Note: the PDK is modified. The flow below ran on IHP SG13G2 with a modified .lib file, in which the cells' delays, pin capacitances and power were randomly rescaled. The results are therefore not those of the original IHP SG13G2. The other PDK files (.lef, .gds, wire RC) are unchanged.

**src/rtl/bullet_pkg.sv**
```systemverilog
// Shared types for the bullet pool: scheduler states, per-slot record, direction encoding.
package bullet_pkg;

  localparam int SLOT_CORDW = 16;

  typedef enum logic [1:0] {IDLE, ALLOC, MOVE} state_t;

  typedef struct packed {
    logic                  active;
    logic                  dir;
    logic [SLOT_CORDW-1:0] x;
    logic [SLOT_CORDW-1:0] y;
  } slot_t;

  localparam logic DIR_UP   = 1'b1;
  localparam logic DIR_DOWN = 1'b0;

endpackage

```
**src/rtl/free_slot_finder.sv**
```systemverilog
// Combinational lowest-index free slot finder; slots set in exclude are skipped.
module free_slot_finder #(
  parameter int N_SLOTS = 4
) (
  input  logic [N_SLOTS-1:0]         free,
  input  logic [N_SLOTS-1:0]         exclude,
  output logic                       vld,
  output logic [$clog2(N_SLOTS)-1:0] idx
);

  logic [N_SLOTS-1:0] cand;

  always_comb begin
    cand = free & ~exclude;
    vld  = 1'b0;
    idx  = '0;
    // Scan downward so the lowest candidate is the last one written.
    for (int i = N_SLOTS - 1; i >= 0; i--) begin
      if (cand[i]) begin
        vld = 1'b1;
        idx = ($clog2(N_SLOTS))'(i);
      end
    end
  end

endmodule

```
**src/rtl/bullet_pool_ctrl.sv**
```systemverilog
// Bullet slot scheduler: per frame, one ALLOC cycle (player then alien) followed by
// one MOVE cycle per slot; busy for N_SLOTS+1 cycles after frame.
module bullet_pool_ctrl
  import bullet_pkg::*;
#(
  parameter int N_SLOTS    = 4,
  parameter int CORDW      = SLOT_CORDW,
  parameter int SPEED      = 8,
  parameter int SCREEN_H   = 480,
  parameter int COOLDOWN   = 8,
  parameter int PLAYER_MAX = 1
) (
  input  logic                     clk,
  input  logic                     rst,
  input  logic                     frame,
  input  logic                     player_fire,
  input  logic [CORDW-1:0]         player_x,
  input  logic [CORDW-1:0]         player_y,
  input  logic                     alien_fire,
  input  logic [CORDW-1:0]         alien_x,
  input  logic [CORDW-1:0]         alien_y,
  input  logic [N_SLOTS-1:0]       hit,
  output logic [N_SLOTS-1:0]       slot_active,
  output logic [N_SLOTS-1:0]       slot_dir,
  output logic [N_SLOTS*CORDW-1:0] slot_x,
  output logic [N_SLOTS*CORDW-1:0] slot_y,
  output logic                     player_grant,
  output logic                     alien_grant,
  output logic                     busy,
  output logic                     frame_overrun
);

  localparam int IW = (N_SLOTS > 1) ? $clog2(N_SLOTS) : 1;
  localparam int CW = $clog2(COOLDOWN + 1);
  localparam int UW = $clog2(N_SLOTS + 1);

  state_t             state;
  slot_t              slots [N_SLOTS];
  logic [N_SLOTS-1:0] fresh;
  logic               player_pend, alien_pend;
  logic [CW-1:0]      cooldown;
  logic [IW-1:0]      idx;

  logic [UW-1:0]      up_count;
  logic               p_vld, a_vld, p_take, a_take;
  logic [IW-1:0]      p_idx, a_idx;
  logic [N_SLOTS-1:0] p_mask;
  logic [CORDW-1:0]   cur_y, mv_y;
  logic [CORDW:0]     down_sum;
  logic               mv_retire;

  always_comb begin
    up_count = '0;
    for (int i = 0; i < N_SLOTS; i++) begin
      slot_active[i]             = slots[i].active;
      slot_dir[i]                = slots[i].dir;
      slot_x[i*CORDW +: CORDW]   = CORDW'(slots[i].x);
      slot_y[i*CORDW +: CORDW]   = CORDW'(slots[i].y);
      if (slots[i].active && slots[i].dir == DIR_UP) up_count = up_count + UW'(1);
    end
  end

  assign busy = (state != IDLE);

  free_slot_finder #(.N_SLOTS(N_SLOTS)) u_player_find (
    .free    (~slot_active),
    .exclude ('0),
    .vld     (p_vld),
    .idx     (p_idx)
  );

  // Cooldown here is already the post-decrement value from the IDLE->ALLOC edge.
  assign p_take = (state == ALLOC) && player_pend && (cooldown == '0) &&
                  (up_count < UW'(PLAYER_MAX)) && p_vld;
  assign p_mask = p_take ? (N_SLOTS'(1) << p_idx) : '0;

  free_slot_finder #(.N_SLOTS(N_SLOTS)) u_alien_find (
    .free    (~slot_active),
    .exclude (p_mask),
    .vld     (a_vld),
    .idx     (a_idx)
  );

  assign a_take = (state == ALLOC) && alien_pend && a_vld;

  always_comb begin
    cur_y    = CORDW'(slots[idx].y);
    down_sum = {1'b0, cur_y} + (CORDW+1)'(SPEED);
    if (slots[idx].dir == DIR_UP) begin
      mv_retire = (cur_y < CORDW'(SPEED));
      mv_y      = cur_y - CORDW'(SPEED);
    end else begin
      mv_retire = (down_sum >= (CORDW+1)'(SCREEN_H));
      mv_y      = down_sum[CORDW-1:0];
    end
  end

  always_ff @(posedge clk) begin
    if (rst) begin
      state         <= IDLE;
      fresh         <= '0;
      player_pend   <= 1'b0;
      alien_pend    <= 1'b0;
      cooldown      <= '0;
      idx           <= '0;
      player_grant  <= 1'b0;
      alien_grant   <= 1'b0;
      frame_overrun <= 1'b0;
      for (int i = 0; i < N_SLOTS; i++) slots[i] <= '0;
    end else begin
      player_grant  <= 1'b0;
      alien_grant   <= 1'b0;
      frame_overrun <= frame && (state != IDLE);
      player_pend   <= player_pend | player_fire;
      alien_pend    <= alien_pend | alien_fire;
      case (state)
        IDLE: begin
          if (frame) begin
            state <= ALLOC;
            if (cooldown != '0) cooldown <= cooldown - CW'(1);
          end
        end
        ALLOC: begin
          player_pend <= 1'b0;
          alien_pend  <= 1'b0;
          fresh       <= '0;
          if (p_take) begin
            slots[p_idx] <= '{active: 1'b1, dir: DIR_UP,
                              x: SLOT_CORDW'(player_x), y: SLOT_CORDW'(player_y)};
            fresh[p_idx] <= 1'b1;
            cooldown     <= CW'(COOLDOWN);
            player_grant <= 1'b1;
          end
          if (a_take) begin
            slots[a_idx] <= '{active: 1'b1, dir: DIR_DOWN,
                              x: SLOT_CORDW'(alien_x), y: SLOT_CORDW'(alien_y)};
            fresh[a_idx] <= 1'b1;
            alien_grant  <= 1'b1;
          end
          idx   <= '0;
          state <= MOVE;
        end
        MOVE: begin
          if (slots[idx].active && !fresh[idx] && !hit[idx]) begin
            if (mv_retire) slots[idx].active <= 1'b0;
            else           slots[idx].y      <= SLOT_CORDW'(mv_y);
          end
          if (idx == IW'(N_SLOTS - 1)) state <= IDLE;
          else                         idx   <= idx + IW'(1);
        end
        default: state <= IDLE;
      endcase
      // A slot allocated this cycle was inactive, so a hit on it cannot kill it.
      for (int i = 0; i < N_SLOTS; i++) begin
        if (hit[i] && slots[i].active) slots[i].active <= 1'b0;
      end
    end
  end

endmodule

```
**config.mk**
```make
export PLATFORM = ihp-sg13g2
export DESIGN_NAME = bullet_pool_ctrl
export DESIGN_NICKNAME = d
export VERILOG_FILES = /design/src/rtl/bullet_pkg.sv /design/src/rtl/free_slot_finder.sv /design/src/rtl/bullet_pool_ctrl.sv
export SDC_FILE = /design/constraint.sdc
export NUM_CORES = 1
export LEC_CHECK = 0
export BUFFER_PORTS_ARGS = -buffer_cell sg13g2_buf_2
export CAP_MARGIN = 20
export CORE_ASPECT_RATIO = 0.8
export CORE_MARGIN = 20
export CORE_UTILIZATION = 45
export DETAILED_ROUTE_END_ITERATION = 10
export LIB_FILES = /design/modified/sg13g2_stdcell_typ_1p20V_25C.lib
export PLACE_DENSITY_LB_ADDON = 0.15
export SETUP_SLACK_MARGIN = 0.1
export SYNTH_ARGS = -nofsm -noshare
export SYNTH_HDL_FRONTEND = slang
export SYNTH_SLANG_ARGS = --single-unit
```
**constraint.sdc**
```tcl
create_clock -name clk -period 3.3 [get_ports clk]
set_clock_uncertainty 0.1 [all_clocks]
set_input_delay 0.33 -clock clk [delete_from_list [all_inputs] [get_ports clk]]
set_output_delay 0.33 -clock clk [all_outputs]
set_load 0.01 [all_outputs]
```
**ihp-sg13g2_excerpts/config.mk**
```make
# Some lines of ihp-sg13g2/config.mk
# A value set with ?= is a default, which the design's own settings replace.
export DONT_USE_CELLS += \
sg13g2_lgcp_1 \
sg13g2_sighold \
sg13g2_slgcp_1 \
sg13g2_dfrbp_2
export CORE_MARGIN ?= 17.5
export PLACE_DENSITY ?= 0.65
export MIN_ROUTING_LAYER    ?= Metal2
export MAX_ROUTING_LAYER    ?= Metal5
```
**ihp-sg13g2_excerpts/tech.lef**
```lef
# Some lines of ihp-sg13g2/lef/sg13g2_tech.lef
LAYER Metal1
  TYPE ROUTING ;
  DIRECTION HORIZONTAL ;
  PITCH 0.42 ;
  WIDTH 0.16 ;
END Metal1
LAYER Metal2
  TYPE ROUTING ;
  DIRECTION VERTICAL ;
  PITCH 0.48 ;
  WIDTH 0.20 ;
END Metal2
LAYER Metal3
  TYPE ROUTING ;
  DIRECTION HORIZONTAL ;
  PITCH 0.42 ;
  WIDTH 0.20 ;
END Metal3
LAYER Metal4
  TYPE ROUTING ;
  DIRECTION VERTICAL ;
  PITCH 0.48 ;
  WIDTH 0.20 ;
END Metal4
LAYER Metal5
  TYPE ROUTING ;
  DIRECTION HORIZONTAL ;
  PITCH 0.42 ;
  WIDTH 0.20 ;
END Metal5
# Some lines of ihp-sg13g2/lef/sg13g2_stdcell.lef
SITE CoreSite
  CLASS CORE ;
  SIZE 0.48 BY 3.78 ;
END CoreSite
```
**ihp-sg13g2_excerpts/setRC.tcl**
```tcl
# Some lines of ihp-sg13g2/setRC.tcl
# Resistance in kohm and capacitance in pF, per um of wire. Final timing uses extracted values instead.
set_layer_rc -layer Metal2 -resistance 2.53519E-03 -capacitance 1.69121E-04
set_layer_rc -layer Metal3 -resistance 1.54329E-03 -capacitance 1.82832E-04
set_layer_rc -layer Metal4 -resistance 6.31424E-04 -capacitance 1.66454E-04
set_layer_rc -layer Metal5 -resistance 6.84051E-04 -capacitance 8.57431E-05
set_wire_rc -signal -resistance 2.07259E-03 -capacitance 1.73072E-04
set_wire_rc -clock -resistance 2.48603E-03 -capacitance 1.44812E-04
```
**ihp-sg13g2_excerpts/modified/cells.lib**
```liberty
/* Modified .lib (not the original IHP SG13G2 values) */
/* An excerpt, not the whole library; the values are the modified ones that the flow read. It holds,
   for a selection of cell families, the type with the most total area after synthesis (run 1). Some
   cells of the worst setup path after layout (run 1) are included. Delay tables are given for some
   arcs of that path, cut to the rows and columns near its slews and loads. Of an arc's conditions,
   only those that set its delay on the path are kept. Further tables are examples, with their first
   few index points only. Everything else is left out. */
/* /design/modified/sg13g2_stdcell_typ_1p20V_25C.lib (modified) */
library (sg13g2_stdcell_typ_1p20V_25C) {
  delay_model : table_lookup;
  capacitive_load_unit (1,pf);
  leakage_power_unit : "1pW";
  time_unit : "1ns";
  voltage_unit : "1V";
  nom_voltage : 1.2;
  power_lut_template (POWER_7x7ds1) {
    variable_1 : input_transition_time;
    variable_2 : total_output_net_capacitance;
  }
  lu_table_template (TIMING_DELAY_7x7ds1) {
    variable_1 : input_net_transition;
    variable_2 : total_output_net_capacitance;
  }
  power_lut_template (passive_POWER_7x1ds1) {
    variable_1 : input_transition_time;
  }
  cell (sg13g2_a21oi_1) {
    area : 9.072;
    pin (Y) {
      direction : "output";
      function : "!((A1*A2)+B1)";
      max_capacitance : 0.3;
      timing () {
        related_pin : "A2";
        timing_sense : negative_unate;
        timing_type : combinational;
        cell_rise (TIMING_DELAY_7x7ds1) {
          index_1 ("0.174, 0.3294");
          index_2 ("0.001, 0.0234");
          values ( \
            "0.116158, 0.287072", \
            "0.141938, 0.344006" \
          );
        }
      }
    }
    pin (A1) {
      direction : "input";
      capacitance : 0.00298378;
      rise_capacitance : 0.00295606;
      fall_capacitance : 0.0030115;
    }
    pin (A2) {
      direction : "input";
      capacitance : 0.003019;
      rise_capacitance : 0.00306486;
      fall_capacitance : 0.00297313;
    }
    pin (B1) {
      direction : "input";
      capacitance : 0.00284951;
      rise_capacitance : 0.00291931;
      fall_capacitance : 0.00277971;
    }
  }
  cell (sg13g2_a22oi_1) {
    area : 10.8486;
    cell_leakage_power : 148.586;
    pin (Y) {
      direction : "output";
      function : "!((A1*A2)+(B1*B2))";
      max_capacitance : 0.3;
      internal_power () {
        related_pin : "B2";
        rise_power (POWER_7x7ds1) {
          index_1 ("0.0186, 0.0966, 0.174");
          index_2 ("0.001, 0.0234, 0.039");
          values ( \
            "0.0025071, 0.00274384, 0.00273242", \
            "0.00225054, 0.00252477, 0.00258331", \
            "0.00230132, 0.00250596, 0.0024977" \
          );
        }
      }
    }
    pin (A1) {
      direction : "input";
      capacitance : 0.00307257;
      rise_capacitance : 0.00304976;
      fall_capacitance : 0.00309538;
    }
    pin (A2) {
      direction : "input";
      capacitance : 0.00306473;
      rise_capacitance : 0.00311559;
      fall_capacitance : 0.00301389;
    }
    pin (B1) {
      direction : "input";
      capacitance : 0.00300749;
      rise_capacitance : 0.0031433;
      fall_capacitance : 0.00287169;
    }
    pin (B2) {
      direction : "input";
      capacitance : 0.00298524;
      rise_capacitance : 0.003048;
      fall_capacitance : 0.00292248;
    }
  }
  cell (sg13g2_and2_1) {
    area : 9.072;
    cell_leakage_power : 187.15;
    pin (X) {
      direction : "output";
      function : "(A*B)";
      max_capacitance : 0.3;
      timing () {
        related_pin : "A";
        timing_sense : positive_unate;
        timing_type : combinational;
        cell_rise (TIMING_DELAY_7x7ds1) {
          index_1 ("0.0186, 0.0966, 0.174");
          index_2 ("0.001, 0.0234");
          values ( \
            "0.078231, 0.159397", \
            "0.116215, 0.198529", \
            "0.141141, 0.22443" \
          );
        }
      }
    }
    pin (A) {
      direction : "input";
      capacitance : 0.0021866;
      rise_capacitance : 0.00218816;
      fall_capacitance : 0.00218504;
    }
    pin (B) {
      direction : "input";
      capacitance : 0.00218106;
      rise_capacitance : 0.00222697;
      fall_capacitance : 0.00213516;
    }
  }
  cell (sg13g2_buf_1) {
    area : 7.2576;
    cell_leakage_power : 137.896;
    pin (X) {
      direction : "output";
      function : "A";
      max_capacitance : 0.3;
      timing () {
        related_pin : "A";
        timing_sense : positive_unate;
        timing_type : combinational;
        cell_rise (TIMING_DELAY_7x7ds1) {
          index_1 ("0.174, 0.3294");
          index_2 ("0.108, 0.18");
          values ( \
            "0.333291, 0.497664", \
            "0.35902, 0.523234" \
          );
        }
      }
    }
    pin (A) {
      direction : "input";
      capacitance : 0.002535;
      rise_capacitance : 0.00256786;
      fall_capacitance : 0.00250214;
    }
  }
  cell (sg13g2_dfrbpq_1) {
    area : 48.9888;
    cell_leakage_power : 883.193;
    pin (Q) {
      direction : "output";
      function : "IQ";
      max_capacitance : 0.3;
      timing () {
        related_pin : "CLK";
        timing_sense : non_unate;
        timing_type : rising_edge;
        cell_rise (TIMING_DELAY_7x7ds1) {
          index_1 ("0.0186, 0.0966, 0.174");
          index_2 ("0.039, 0.0648");
          values ( \
            "0.307252, 0.390621", \
            "0.351635, 0.434589", \
            "0.381258, 0.4642" \
          );
        }
      }
    }
    pin (CLK) {
      direction : "input";
      capacitance : 0.00285277;
      rise_capacitance : 0.00305843;
      fall_capacitance : 0.00261283;
      internal_power () {
        rise_power (passive_POWER_7x1ds1) {
          index_1 ("0.0186, 0.0966");
          values ( \
            "0.010384, 0.0100209" \
          );
        }
      }
    }
    pin (D) {
      direction : "input";
      capacitance : 0.00146221;
      rise_capacitance : 0.00145182;
      fall_capacitance : 0.00147261;
    }
    pin (RESET_B) {
      direction : "input";
      capacitance : 0.00523926;
      rise_capacitance : 0.00524949;
      fall_capacitance : 0.00523073;
    }
    ff (IQ,IQN) {
      clear : "RESET_B'";
      clocked_on : "CLK";
      next_state : "D";
    }
  }
  cell (sg13g2_inv_1) {
    area : 5.4432;
    cell_leakage_power : 78.754;
    pin (Y) {
      direction : "output";
      function : "!(A)";
      max_capacitance : 0.3;
      timing () {
        related_pin : "A";
        timing_sense : negative_unate;
        timing_type : combinational;
        cell_rise (TIMING_DELAY_7x7ds1) {
          index_1 ("0.0186, 0.0966");
          index_2 ("0.001, 0.0234, 0.039");
          values ( \
            "0.0220042, 0.0908397, 0.137107", \
            "0.0426217, 0.136296, 0.184406" \
          );
        }
      }
    }
    pin (A) {
      direction : "input";
      capacitance : 0.00306817;
      rise_capacitance : 0.00312354;
      fall_capacitance : 0.00301281;
    }
  }
  cell (sg13g2_mux4_1) {
    area : 38.1024;
    cell_leakage_power : 455.675;
    pin (X) {
      direction : "output";
      function : "(A0*(!S0*!S1))+(A1*(S0*!S1))+(A2*(!S0*S1))+(A3*(S0*S1))";
      max_capacitance : 0.3;
      timing () {
        related_pin : "S0";
        timing_sense : positive_unate;
        timing_type : combinational;
        when : "(!A2 * A3 * S1)";
        cell_rise (TIMING_DELAY_7x7ds1) {
          index_1 ("0.174, 0.3294, 0.6408, 1.263");
          index_2 ("0.0234, 0.039");
          values ( \
            "0.229571, 0.268053", \
            "0.269799, 0.308547", \
            "0.330268, 0.370068", \
            "0.417258, 0.458782" \
          );
        }
      }
    }
    pin (A0) {
      direction : "input";
      capacitance : 0.00356147;
      rise_capacitance : 0.00361713;
      fall_capacitance : 0.00350582;
    }
    pin (A1) {
      direction : "input";
      capacitance : 0.00353247;
      rise_capacitance : 0.0035847;
      fall_capacitance : 0.00348024;
    }
    pin (A2) {
      direction : "input";
      capacitance : 0.00355974;
      rise_capacitance : 0.00361318;
      fall_capacitance : 0.0035063;
    }
    pin (A3) {
      direction : "input";
      capacitance : 0.0036388;
      rise_capacitance : 0.00369074;
      fall_capacitance : 0.00358684;
    }
    pin (S0) {
      direction : "input";
      capacitance : 0.0105584;
      rise_capacitance : 0.0125832;
      fall_capacitance : 0.00853363;
    }
    pin (S1) {
      direction : "input";
      capacitance : 0.0064231;
      rise_capacitance : 0.00649382;
      fall_capacitance : 0.00635238;
    }
  }
  cell (sg13g2_nand2_1) {
    area : 7.2576;
    cell_leakage_power : 71.4961;
    pin (Y) {
      direction : "output";
      function : "!(A*B)";
      max_capacitance : 0.3;
      timing () {
        related_pin : "B";
        timing_sense : negative_unate;
        timing_type : combinational;
        cell_fall (TIMING_DELAY_7x7ds1) {
          index_1 ("0.0966, 0.174, 0.3294");
          index_2 ("0.039, 0.0648");
          values ( \
            "0.2433, 0.35515", \
            "0.279842, 0.393227", \
            "0.343116, 0.464481" \
          );
        }
      }
    }
    pin (A) {
      direction : "input";
      capacitance : 0.00253962;
      rise_capacitance : 0.00257632;
      fall_capacitance : 0.00250291;
    }
    pin (B) {
      direction : "input";
      capacitance : 0.00262075;
      rise_capacitance : 0.00272451;
      fall_capacitance : 0.00251698;
    }
  }
  cell (sg13g2_nor2_1) {
    area : 7.2576;
    pin (Y) {
      direction : "output";
      function : "!(A+B)";
      max_capacitance : 0.3;
      timing () {
        related_pin : "B";
        timing_sense : negative_unate;
        timing_type : combinational;
        cell_fall (TIMING_DELAY_7x7ds1) {
          index_1 ("0.0186, 0.0966, 0.174");
          index_2 ("0.001, 0.0234");
          values ( \
            "0.0206224, 0.0693162", \
            "0.0406047, 0.112594", \
            "0.051271, 0.144908" \
          );
        }
      }
    }
    pin (A) {
      direction : "input";
      capacitance : 0.00316231;
      rise_capacitance : 0.00313267;
      fall_capacitance : 0.00319195;
    }
    pin (B) {
      direction : "input";
      capacitance : 0.00303582;
      rise_capacitance : 0.00311248;
      fall_capacitance : 0.00295915;
    }
  }
  cell (sg13g2_nor2b_1) {
    area : 9.072;
    cell_leakage_power : 114.627;
    pin (Y) {
      direction : "output";
      function : "!(A+!B_N)";
      max_capacitance : 0.3;
    }
    pin (A) {
      direction : "input";
      capacitance : 0.00304042;
      rise_capacitance : 0.00311728;
      fall_capacitance : 0.00296356;
    }
    pin (B_N) {
      direction : "input";
      capacitance : 0.00235657;
      rise_capacitance : 0.00238798;
      fall_capacitance : 0.00232517;
    }
  }
  cell (sg13g2_o21ai_1) {
    area : 9.072;
    cell_leakage_power : 186.161;
    pin (Y) {
      direction : "output";
      function : "!((A1+A2)*B1)";
      max_capacitance : 0.3;
      timing () {
        related_pin : "A2";
        timing_sense : negative_unate;
        timing_type : combinational;
        cell_rise (TIMING_DELAY_7x7ds1) {
          index_1 ("0.0186, 0.0966, 0.174");
          index_2 ("0.001, 0.0234");
          values ( \
            "0.064917, 0.240164", \
            "0.0975661, 0.279711", \
            "0.120482, 0.318342" \
          );
        }
      }
      internal_power () {
        related_pin : "B1";
        rise_power (POWER_7x7ds1) {
          index_1 ("0.0186, 0.0966");
          index_2 ("0.001, 0.0234");
          values ( \
            "0.00139817, 0.00182217", \
            "0.00127155, 0.00162731" \
          );
        }
      }
    }
    pin (A1) {
      direction : "input";
      capacitance : 0.0034727;
      rise_capacitance : 0.00356811;
      fall_capacitance : 0.00337729;
    }
    pin (A2) {
      direction : "input";
      capacitance : 0.00344082;
      rise_capacitance : 0.00363337;
      fall_capacitance : 0.00324827;
    }
    pin (B1) {
      direction : "input";
      capacitance : 0.00330592;
      rise_capacitance : 0.00339861;
      fall_capacitance : 0.00321323;
    }
  }
  cell (sg13g2_or2_1) {
    area : 9.072;
    cell_leakage_power : 156.257;
    pin (X) {
      direction : "output";
      function : "(A+B)";
      max_capacitance : 0.3;
      timing () {
        related_pin : "A";
        timing_sense : positive_unate;
        timing_type : combinational;
        cell_rise (TIMING_DELAY_7x7ds1) {
          index_1 ("0.0186, 0.0966");
          index_2 ("0.001, 0.0234, 0.039");
          values ( \
            "0.047348, 0.102766, 0.13925", \
            "0.0785655, 0.134424, 0.170952" \
          );
        }
      }
    }
    pin (A) {
      direction : "input";
      capacitance : 0.0029625;
      rise_capacitance : 0.00295116;
      fall_capacitance : 0.00297383;
    }
    pin (B) {
      direction : "input";
      capacitance : 0.00275654;
      rise_capacitance : 0.00281875;
      fall_capacitance : 0.00269432;
    }
  }
  cell (sg13g2_tiehi) {
    area : 7.2576;
    cell_leakage_power : 54.5821;
    pin (L_HI) {
      direction : "output";
      function : "1";
    }
  }
  cell (sg13g2_xnor2_1) {
    area : 14.5152;
    cell_leakage_power : 296.046;
    pin (Y) {
      direction : "output";
      function : "!(A^B)";
      max_capacitance : 0.3;
      timing () {
        related_pin : "A";
        timing_sense : non_unate;
        timing_type : combinational;
        cell_rise (TIMING_DELAY_7x7ds1) {
          index_1 ("0.0186, 0.0966, 0.174");
          index_2 ("0.001, 0.0234");
          values ( \
            "0.0587478, 0.201328", \
            "0.0884928, 0.23607", \
            "0.106971, 0.266076" \
          );
        }
      }
    }
    pin (A) {
      direction : "input";
      capacitance : 0.00697102;
      rise_capacitance : 0.00701218;
      fall_capacitance : 0.00692986;
    }
    pin (B) {
      direction : "input";
      capacitance : 0.0063095;
      rise_capacitance : 0.00633592;
      fall_capacitance : 0.00628309;
    }
  }
}
```
Results with the modified .lib:
# ---- Yosys cells after proc, flatten, opt, wreduce, memory -nomap -nowiden
# Memories as Yosys holds them, arrays and structs flattened. A register that Yosys moved wholly into a read port is not among the register bits.
# Index checks and enable logic that the tools add are counted.
dict set report word_totals {
  ff_bits 17
  ram_bits 136
  in_bits 73
  elab_cells 161
  memories 1
}
# memory words width rd rd_clocked_by_memory_dff write_ports line_no
set mem_list {}
lappend mem_list {slots 4 34 5 1 6 bullet_pool_ctrl.sv:38} ;# slot_t slots [N_SLOTS];
dict set report classes {
  add_sub_neg 7
  n_lt_le_gt_ge 8
  eq_ne 8
  shifts 1
  n_mux 85
  bitwise_logic 10
  n_reduce_logical 32
}
# op count
set ops {}
lappend ops {{$mux 1} 50}
lappend ops {{$mux 34} 1}
lappend ops {{$reduce_or 34->1} 1}
lappend ops {{$mux 4} 8}
lappend ops {{$mux 2} 14}
lappend ops {{$logic_and 1x1->1} 19}
lappend ops {{$add 16x4->17 const B} 1}
lappend ops {{$ge 17x9->1 const B} 1}
lappend ops {{$lt 16x4->1 const B} 1}
lappend ops {{$mux 16} 1}
lappend ops {{$sub 16x4->16 const B} 1}
lappend ops {{$mux 3} 4}
lappend ops {{$ne 2x2->1 const B} 5}
lappend ops {{$lt 2x3->1 const B} 3}
lappend ops {{$not 4->4} 2}
lappend ops {{$pmux 4 s2} 1}
lappend ops {{$add 3x1->3 const B} 2}
lappend ops {{$or 1x1->1} 6}
lappend ops {{$pmux 2 s3} 1}
lappend ops {{$reduce_bool 2->1} 3}
lappend ops {{$and 4x4->4} 1}
lappend ops {{$bmux 1 s2} 2}
lappend ops {{$demux 1 s2} 2}
lappend ops {{$eq 2x2->1 const B} 2}
lappend ops {{16 further kinds} 19}

# ---- Logic depth before layout (Yosys ltp)
# Gate-level depths: netlist (run 1).
# An unclocked memory read counts as a cell.
dict set report logic_depth {
  word_depth 25
  depth_mapped 14
}

# ---- Hierarchy
# Synthesis (run 1) repeated with hierarchy kept, for this count alone.
dict set report hier_totals {
  cells_unflattened 953
  area_unflattened_um2 15808.1
}
# module n_inst cells_each area_each_um2
set by_module_without_submodules {}
lappend by_module_without_submodules {bullet_pool_ctrl 1 931 15568.6}
lappend by_module_without_submodules {free_slot_finder 2 11 119.8}

# ---- Worst setup path before layout (run 1)
# No wires, ideal clock.
dict set report synth_path {
  kind {reg-to-reg}
  from {reg with a tool-made name}
  to {mem slots[3][12] (netlist bit)}
  arrival_ps 1805
  required_time_ps 3063
  slack_ps 1258
  stages_incl_launch_ff 13
  path_buffers 4
  synth_period_minus_slack_ps 2042
  path_cell_list {dfrbpq_1 > buf_16 > mux4_1 > or3_2 > nor4_2 > nand4_1 > a221oi_1 > buf_4 > o21ai_1 > buf_4 > buf_16 > o21ai_1 > a21o_1}
}
# item line_no
set synth_rtl {}
lappend synth_rtl {{end: declaration} bullet_pool_ctrl.sv:38}

# ---- Use of the excerpt's cells after synthesis (run 1)
# cell count area_um2
set synth_cell_usage {}
lappend synth_cell_usage {dfrbpq_1 155 7593.3}
lappend synth_cell_usage {a22oi_1 121 1312.7}
lappend synth_cell_usage {o21ai_1 140 1270.1}
lappend synth_cell_usage {mux4_1 18 685.8}
lappend synth_cell_usage {nand2_1 83 602.4}
lappend synth_cell_usage {buf_1 44 319.3}
lappend synth_cell_usage {nor2b_1 34 308.4}
lappend synth_cell_usage {nor2_1 40 290.3}
lappend synth_cell_usage {a21oi_1 29 263.1}
lappend synth_cell_usage {inv_1 45 244.9}
lappend synth_cell_usage {xnor2_1 14 203.2}
lappend synth_cell_usage {and2_1 15 136.1}
lappend synth_cell_usage {or2_1 8 72.6}
lappend synth_cell_usage {tiehi 1 7.3}
lappend synth_cell_usage {{types not in the excerpt (25)} 191 2278.9}
lappend synth_cell_usage {{all cells} 938 15588.4}

# ---- Worst setup path after layout (run 1), arc by arc
# Extracted parasitics: loads include the wires, and delays are computed at the effective capacitance, not at the whole load.
dict set report layout_launch {
  kind {reg-to-reg}
  launch_clk_at_ns 0.3050
}
# cell arc edges input_wire_delay_ns in_slew_ns load_pF cell_delay_ns
set layout_path_arcs {}
lappend layout_path_arcs {dfrbpq_1 CLK->Q rise->rise 0.0000 0.0214 0.0538 0.3560}
lappend layout_path_arcs {buf_1 A->X rise->rise 0.0005 0.2577 0.1095 0.3485}
lappend layout_path_arcs {mux4_1 S0->X rise->rise 0.0039 0.3670 0.0284 0.2894}
lappend layout_path_arcs {nand2_1 B->Y rise->fall 0.0002 0.1131 0.0407 0.2581}
lappend layout_path_arcs {a21oi_1 A2->Y fall->rise 0.0005 0.2513 0.0037 0.1518}
lappend layout_path_arcs {nor2b_1 A->Y rise->fall 0.0000 0.0943 0.0098 0.0678}
lappend layout_path_arcs {a221oi_1 A1->Y fall->rise 0.0001 0.0471 0.0088 0.2170}
lappend layout_path_arcs {buf_2 A->X rise->rise 0.0001 0.2064 0.0223 0.1304}
lappend layout_path_arcs {nor2_1 B->Y rise->fall 0.0003 0.0495 0.0121 0.0571}
lappend layout_path_arcs {nand2b_1 A_N->Y fall->fall 0.0002 0.0777 0.0436 0.2817}
lappend layout_path_arcs {buf_1 A->X fall->fall 0.0013 0.2980 0.0410 0.1862}
lappend layout_path_arcs {o21ai_1 A2->Y fall->rise 0.0012 0.1098 0.0032 0.1197}
dict set report layout_capture {
  arrival_ns 2.7769
  required_time_ns 3.3486
  slack_ns 0.5717
}

Results with the modified .lib:
==> metrics.txt, run 1 <==
status=complete, but fails checks; failing checks=max-fanout violations; final hold violation count=0; CP most frequent cell=buf_1; gp weighted congestion=0.557; power consumption=5130 uW; Syn Area/Cell=16.6 um2; Synth Warn #=1; CP arrival=2780 ps; area growth from synthesis to layout=28.7%; Critical Path Max Stage Delay=360 ps; synth top area cells=dfrbpq_1 49%, a22oi_1 8.4%, o21ai_1 8.1%; Die Area=51200 um2; tap cells=0; DR iter-0 viols=500; critical path required time=3350 ps; Yosys reg bits=155; Worst-Skew Late Latency=310 ps; total track usage=11.0%; DRC viols=0; Hold Path Class=input port to flop; RSZ-0062 raised after global routing=no; drt pass-1 iters=5; cts repair resizes=0; DP HPWL=34.2 mm; CTS root buf=buf_8; crit-path max FO=8; sequence of cells on the critical path=buf_1 -> mux4_1 -> nand2_1 -> a21oi_1 -> nor2b_1 -> a221oi_1 -> buf_2 -> nor2_1 -> nand2b_1 -> buf_1 -> o21ai_1; Top delay family on crit path=simple AND/OR/NAND/NOR gates; worst setup path category=flop to flop; Boundary Pins=213; H-tree depth=5; number of global-route vias before repair=8764; top cell type by total area after synthesis=dfrbpq_1; CP startpoint kind=flop; buffer and inverter count on the worst path=3; slowest CP cell=dfrbpq_1; grt total ovfl=0; period utilization=82.7%; Post-Syn Area=15600 um2; Ant. Diodes=0; Fillers=1860; Clock transition at path regs=20 ps; Worst-Margin Slew=387 ps; die height=206 um; Avg Vias per Cell=6.13; CTS tree=done; core area=33800 um2; largest net degree at the start of global routing=17; share of cells above drive strength 1=19.9%; max-fanout violation count=1; pwr dens=255 nW/um2; WL/cell=31.4 um; min Tclk post-route=2730 ps; drt total wl=43.3 mm; final setup vio count=0; Post-Synthesis Cells=938; Worst setup EP type=flop; R2R Setup Slk=570 ps; Vias=8445; post-CTS setup buffers=0; synth unique cells=39; Hold-fix buffers, CTS=0; final net count=1448; first-pass GRT wire length=64.2 mm; # rows=43; Num CTS Buffers=49; leakage=1.01 uW; share of the synthesized area in the top cell type=48.7%; clock sinks=155; Peak supply drop=0.00774 V; ys flop type=dfrbpq_1; Clock Tree Buf Depth=3; Max Clock Freq=367 MHz; Setup TNS=0 ps; antenna violations before repair=0; MaxCap Viol Count=0; Initial Util=46.2%; die width=248 um; input/output buffers=212; post-route ant nets=0; Slew headroom=84.6%; fin. max-slew vios=0; sequential share of the synthesized area=48.7%
final cells by class:
type | instances | area (um2) | share of cell area [%]
tie | 155 | 1120 | 5.60
clock buffer | 49 | 1500 | 7.49
sequential | 155 | 7590 | 37.8
inverter | 46 | 252 | 1.26
timing repair buffer | 315 | 2670 | 13.3
multi-input combinational | 653 | 6900 | 34.4
clock inverter | 5 | 27.2 | 0.136
Yosys cell counts (2+ instances only):
cell type	number
a21oi_2	2
xor2_1	2
a22oi_1	121
and2_1	15
nor2_1	40
nand2_1	83
a21oi_1	29
nand3b_1	3
nor3_1	19
nor4_1	7
buf_1	44
inv_1	45
mux2_1	21
xnor2_1	14
buf_8	4
a21o_2	2
a21o_1	13
buf_4	7
dfrbpq_1	155
mux4_1	18
and3_1	3
nor2_2	4
o21ai_1	140
nor2b_1	34
buf_2	26
nand2b_1	15
buf_16	2
a221oi_1	4
nand3_1	44
or2_1	8
nand4_1	6
per-stage QoR:
step	area (um2)	setup slack (ps)	hold WS, ps	utilization (%)	std cells
after floorplan	16700	1260	212	-	1092
after detailed placement	18500	313	235	54.8	1321
after global routing	20100	396	81.5	59.4	1378
after CTS	20000	309	73.1	59.3	1375
final	20100	572	101	59.4	1378
after global placement	18500	450	233	54.8	1321
power by group:
group	switching, uW	total [uW]	internal (uW)
clock	700	2340	1640
sequential	23.3	2470	2440
combinational	184	321	137
kinds of logic after synthesis:
logic type,Yosys count,share of synthesized area [%]
AO/OA/AOI/OAI,311,20.1
AND/OR/NAND/NOR,287,15.8
flip-flops,155,48.7
buffers and inverters,129,7.02
multiplexers,39,6.84
XOR/XNOR,16,1.49
other,1,0.0466
state kept, by name, indices dropped and copies added (netlist names), named ones only:
| signal | flops |
|---|---|
| frame_overrun | 1 |
| idx | 2 |
| slots | 136 |
| cooldown | 4 |
| player_grant | 1 |
| fresh | 4 |
| alien_grant | 1 |
| alien_pend | 1 |
| state | 2 |
| player_pend | 1 |
final timing paths:
| check | cells after the start | startpoint | endpoint |
|---|---|---|---|
| worst max-delay path | 11 | flop | slots[1][1] |
| worst min-delay path | 2 | frame | frame_overrun |
| worst max register to register | 11 | flop | slots[1][1] |
| worst min register to register | 2 | player_pend | player_pend |
cell usage in the layout, fill, tap and decap left out:
master    instances
nand4_1           6
buf_2           213
a21o_2            2
a21oi_2           2
nor4_2            1
inv_2             1
xor2_1            2
mux2_1           21
buf_1           102
o21ai_1         140
nand2b_1         15
buf_8            33
nand2_1          83
nor2_1           40
and2_1           15
nor3_1           19
a21o_1           13
buf_16           16
nand3_1          44
tiehi           155
mux4_1           18
and4_1            1
dfrbpq_1        155
nand2_2           1
a22oi_1         121
nor4_1            7
or3_1             1
nor2b_1          34
xnor2_1          14
inv_1            50
a21oi_1          29
or4_1             1
or2_1             8
and3_1            3
or3_2             1
nor2_2            4
a221oi_1          4
nand3b_1          3
worst reg2reg max path, delay by kind of cell (launching register included):
family | cells | stage delay, ps
flip-flops | 1 | 360
multiplexers | 1 | 290
AO/OA/AOI/OAI | 3 | 490
buffers and inverters | 3 | 670
AND/OR/NAND/NOR | 4 | 670
per-layer routing:
layer   routed length (um)  global-route usage [%]  vias to the layer above
Metal4                1290                  0.0952                        4
Metal5                  19                       0                        -
Metal1                   -                       -                     4237
Metal2               20900                    25.5                     3990
Metal3               21100                    19.3                      214
(Power assumes the default switching activity.)
==> run 2, diff against run 1 <==
- clock period: 3.3 -> 2.3 ns (I/O delays scaled with it)
Results with the modified .lib:
==> run 2 against run 1 <==
Against the previous run:
- the flow still finishes with violations (max-fanout violations)
- largest cell class unchanged
- critical path depth up 1
- sequential share of layout area down 1.5 points
- utilization up 2.5 points
- critical endpoint is now slots[0][8]
- cell count up 4.5%
- clock power up 43%
- sequential power up 43%
- clock-buffer cell count unchanged
- combinational power up 60%
- routed wire length up 2.1%
- fmax up 26%
- worst setup slack worse by 440 ps
==> metrics.txt, run 2 (synthesis gave the netlist of run 1 again) <==
worst hold slack=28.7 ps (-72.3 ps); H-tree depth=5 (unchanged); RSZ-0062 raised after global routing=yes; Worst-Margin Slew=329 ps (-58.3 ps); first-pass GRT wire length=65.3 mm (+1.8%); number of global-route vias before repair=8906 (+1.6%); largest net degree at the start of global routing=17 (unchanged); clock sinks=155 (unchanged); die width=248 um (unchanged); Worst-Skew Late Latency=310 ps (about the same); Largest Register=slots; fin. max-slew vios=0 (unchanged); DP HPWL=34.9 mm (+1.9%); Top delay family on crit path=compound AO/OA/AOI/OAI gates; Critical Path Max Stage Delay=240 ps (-120 ps); Clock Tree Buf Depth=3 (unchanged); critical path required time=2350 ps (-1000 ps); leakage=0.978 uW (-3.2%); number of cells on the critical path=12 (+1); input/output buffers=212 (unchanged); buffer and inverter count on the worst path=4 (+1); drt pass-1 iters=5 (unchanged); Num CTS Buffers=49 (unchanged); placed instance area=18900 um2 (+2.1%); CP arrival=2220 ps (-560 ps); total track usage=11.2% (+0.11 points); share of cells above drive strength 1=23.4% (+3.5 points); final net count=1510 (+4.3%); period utilization=94.3% (+12 points); DRC viols=0 (unchanged); slowest CP cell=dfrbpq_2; core area=33800 um2 (unchanged); status=complete, but fails checks; grt total ovfl=0 (unchanged); Largest register FFs=136 (unchanged); final setup vio count=0 (unchanged); tap cells=0 (unchanged); die height=206 um (unchanged); post-route ant nets=0 (unchanged); R2R Setup Slk=130 ps (-440 ps); final hold violation count=0 (unchanged); Avg Vias per Cell=6.02 (-1.8%); sequence of cells on the critical path=buf_16 -> mux4_1 -> or3_2 -> nor4_2 -> nand4_1 -> a221oi_1 -> buf_2 -> a21o_2 -> buf_2 -> buf_8 -> a22oi_1 -> o21ai_1; pwr dens=354 nW/um2 (+39%); worst setup path category=flop to flop; MaxCap Viol Count=0 (unchanged); multi-input logic area=6970 um2 (+1.1%); WL/cell=30.7 um (-2.3%); CP most frequent cell=buf_2; max-fanout violation count=1 (unchanged); Boundary Pins=213 (unchanged); Hold Path Class=input port to flop; most frequent cells in the layout=244 x buf_2, 155 x tiehi, 151 x dfrbpq_1, 140 x o21ai_1, 121 x a22oi_1; most common cell after layout, fill and taps aside=buf_2; CTS tree=done; area growth from synthesis to layout=34.0%; Fillers=1840 (-1.1%); Peak supply drop=0.0127 V (+65%); Ant. Diodes=0 (unchanged); failing checks=max-fanout violations; Worst setup EP type=flop; Worst R2R Path Depth=12 (+1); min Tclk post-route=2170 ps (-561 ps); crit-path max FO=7 (-1); antenna violations before repair=0 (unchanged); FF-to-FF End=slots[0][8]; # rows=43 (unchanged); Clock transition at path regs=20 ps (about the same); fin area=20900 um2 (+4.1%); DR iter-0 viols=486 (-2.8%); Layout Utilization=61.9% (+2.5 points); Initial Util=46.2% (unchanged); Vias=8668 (+2.6%); Max Clock Freq=461 MHz (+26%); Slew headroom=86.9% (+2.3 points); drt total wl=44.2 mm (+2.1%); gp weighted congestion=0.561 (+0.61%); Reg area=7600 um2 (about the same); CTS root buf=buf_8; CP Capture Point=slots[0][8]; Largest regs=slots x136, cooldown x4, fresh x4; Die Area=51200 um2 (unchanged); CP startpoint kind=flop
[run 2: changes by cell type in the layout (fill, tap and decap cells not counted), moves of 3 or more]
cell | before | now
buf_2 | 213 | 244
a21oi_2 | 2 | 6
buf_4 | 0 | 9
nor4_1 | 7 | 4
dfrbpq_2 | 0 | 4
dfrbpq_1 | 155 | 151
a21oi_1 | 29 | 25
nor4_2 | 1 | 4
buf_8 | 33 | 38
buf_1 | 102 | 115
[run 2: layout make-up]
type,count,share of cell area [%]
clock inverter,5,0.130
multi-input combinational,653,33.4
clock buffer,49,7.20
inverter,46,1.21
tie,155,5.38
sequential,155,36.4
timing repair buffer,377,16.4
[run 2: through the flow]
step	setup TNS [ps]	total power (uW)	cells	setup WS, ps
after floorplan	0	3850	1092	258
after CTS	0	7380	1421	108
after global routing	0	7590	1440	8.70
after detailed placement	-9550	4030	1358	-181
final	0	7400	1440	132
after global placement	-12360	4030	1358	-214
[run 2: worst min path at each step]
stage                startpoint     endpoint  cells past startpoint
floorplan           player_pend  player_pend                      2
global placement    player_pend  player_pend                      2
detailed placement  player_pend  player_pend                      2
CTS                 player_fire  player_pend                      3
global route        player_fire  player_pend                      3
finish              player_fire  player_pend                      3
[run 2: layer usage]
metal	global-route usage [%]	wire, um	up-vias
Metal3	19.0	20600	313
Metal4	0.225	1720	10
Metal1	-	-	4349
Metal2	26.1	21800	3996
Metal5	0.0674	83	-
[run 2: repair_timing]
action,4_1_cts,5_1_grt
cloned,0,0
pin swaps,3,23
setup buffers,7,19
endpoints found under the setup margin,126,118
hold endpoints to repair,2,0
gates resized for setup,10,35
hold buffers,2,0
[run 2: worst reg2reg max path, stage by stage (launching register included)]
cell	delay (ps)
dfrbpq_2	240
buf_16	80
mux4_1	240
or3_2	190
nor4_2	130
nand4_1	170
a221oi_1	240
buf_2	140
a21o_2	170
buf_2	80
buf_8	60
a22oi_1	70
o21ai_1	110
[run 2: where the power goes]
part | switching, uW | internal (uW)
logic | 283 | 229
registers | 31.9 | 3510
clock network | 999 | 2350
==> run 3, diff against run 2 <==
- PLACE_DENSITY: default -> 0.77
- PLACE_DENSITY_LB_ADDON: 0.15 -> default
Results with the modified .lib:
==> run 3 against run 2 <==
Against the previous run:
- the run ends with max-fanout violations, negative setup slack unresolved
- total power is 0.81% higher
- combinational power up 8.4%
- clock-buffer cell count did not move
- sequential cell count did not move
- register-to-register slack lost 170 ps
- routed wire length rose by 4.5%
- critical path depth increased by 5
- worst setup slack lost 170 ps
- cell count is 0.63% higher
- via count rose by 4.9%
- fmax down 7.2%
- non-clock buffer count grew 9
==> metrics.txt, run 3 (synthesis gave the netlist of run 1 again) <==
DRC viols=0 (unchanged); uppermost layer routed=Metal5; CP arrival=2400 ps (+180 ps); final setup vio count=11 (+11); Worst R2R Path Depth=17 (+5); largest net degree at the start of global routing=17 (unchanged); Placed Instances=1353 (-0.37%); CP most frequent cell=buf_1; H-tree depth=5 (unchanged); power consumption=7460 uW (+0.81%); Ant. Diodes=0 (unchanged); Initial Util=46.2% (unchanged); grt total ovfl=0 (unchanged); worst hold slack=35.5 ps (+6.77 ps); Slew headroom=84.2% (-2.6 points); period utilization=102% (+7.3 points); Critical Path Max Stage Delay=240 ps (about the same); Worst-Margin Slew=395 ps (+66.4 ps); gp weighted congestion=0.572 (+2.0%); antenna violations before repair=0 (unchanged); worst setup path category=flop to flop; number of global-route vias before repair=8786 (-1.3%); DR iter-0 viols=818 (+68%); Max Clock Freq=428 MHz (-7.2%); first-pass GRT wire length=66.3 mm (+1.5%); DR WL Metal3=20.9 mm (+1.5%); Final Non-Filler Cells=1449 (+0.63%); clock sinks=155 (unchanged); CTS tree=done; pwr dens=356 nW/um2 (+0.52%); tap cells=0 (unchanged); DP HPWL=35.2 mm (+0.94%); Clock transition at path regs=20 ps (about the same); final net count=1519 (+0.60%); die height=206 um (unchanged); drt pass-1 iters=5 (unchanged); area growth from synthesis to layout=34.4%; MaxCap Viol Count=0 (unchanged); failing checks=max-fanout violations, negative setup slack; WL/cell=31.9 um (+3.9%); most common cell after layout, fill and taps aside=buf_2; CP startpoint kind=flop; final hold violation count=0 (unchanged); slowest CP cell=dfrbpq_2; drt total wl=46.2 mm (+4.5%); Num CTS Buffers=49 (unchanged); input/output buffers=212 (unchanged); core area=33800 um2 (unchanged); Layout Utilization=62.1% (+0.18 points); post-route ant nets=0 (unchanged); fin. max-slew vios=0 (unchanged); total track usage=11.5% (+0.29 points); Clock Tree Buf Depth=3 (unchanged); share of cells above drive strength 1=23.2% (-0.21 points); Top delay family on crit path=simple AND/OR/NAND/NOR gates; Vias=9095 (+4.9%); Worst setup EP type=flop; Largest Register=slots; max-fanout violation count=1 (unchanged); Largest regs=slots x136, cooldown x4, fresh x4; number of cells on the critical path=17 (+5); die width=248 um (unchanged); Hold Path Class=input port to flop; crit-path max FO=6 (-1); DRT Metal2 WL=22.2 mm (+1.8%); DR WL Metal4=3.08 mm (+79%); # rows=43 (unchanged); CTS root buf=buf_8; Die Area=51200 um2 (unchanged); status=complete, but fails checks; min Tclk post-route=2340 ps (+169 ps); worst hold path depth=3 (unchanged); RSZ-0062 raised after global routing=yes; Avg Vias per Cell=6.28 (+4.3%); Worst-Skew Late Latency=310 ps (about the same); Peak supply drop=0.00513 V (-60%); sequence of cells on the critical path=buf_8 -> mux4_1 -> or3_2 -> nor4_2 -> nand4_1 -> buf_1 -> buf_1 -> buf_1 -> buf_1 -> buf_1 -> buf_1 -> buf_1 -> buf_1 -> mux2_1 -> or2_1 -> o21ai_1 -> a21oi_1; most frequent cells in the layout=245 x buf_2, 155 x tiehi, 153 x dfrbpq_1, 140 x o21ai_1, 125 x buf_1; Boundary Pins=213 (unchanged); Largest register FFs=136 (unchanged); buffer and inverter count on the worst path=9 (+5); leakage=0.989 uW (+1.0%); critical path required time=2360 ps (about the same); final worst slack=-36.4 ps (-169 ps)
[run 3: cell types whose count changed in the layout (fill, tap and decap cells not counted), sizes merged]
cell and delta:
buf +8, dlygate4sd3 +1
[run 3: worst paths after layout]
| check | from | to | slack, ps |
|---|---|---|---|
| hold reg to reg | player_pend | player_pend | 240 |
| setup reg to reg | flop | slots[3][33] | -40 |
| setup / recovery | flop | slots[3][33] | -40 |
| hold / removal | alien_y[12] | slots[1][12] | 40 |
[run 3: report_power, final]
| group | switching (uW) | internal (uW) |
|---|---|---|
| Combinational | 307 | 249 |
| Sequential | 29.8 | 3510 |
| Clock | 1020 | 2350 |
[run 3: what timing repair did]
item,4_1_cts,5_1_grt
resized for setup,11,47
setup buffers,18,21
hold endpoints to repair,3,0
hold buffers,3,0
setup endpoints to repair,104,116
pin swaps,7,28
[run 3: metrics by stage]
stage	setup WS, ps	TNS (ps)	area, um2
floorplan	258	0	16700
global placement	17.0	0	18800
detailed placement	-96.1	-1380	18800
CTS	100	0	20600
global route	-131	-4860	21000
finish	-36.4	-179	21000
[run 3: cell type report]
type / count / area (um2)
Fill cell: 1750 / 12800
Sequential cell: 155 / 7600
Multi-Input combinational cell: 653 / 6970
Timing Repair Buffer: 386 / 3480
Clock buffer: 49 / 1500
Tie cell: 155 / 1120
Inverter: 46 / 256
Clock inverter: 5 / 27.2
[run 3: worst min-delay path: stages]
cell,delay (ps)
buf_2,60
nand2_1,30
nand3_1,70
[run 3: layer usage]
metal,vias up,GRT usage (%)
Metal5,-,0
Metal4,12,0.580
Metal3,507,18.7
Metal2,4201,27.6
Metal1,4375,-
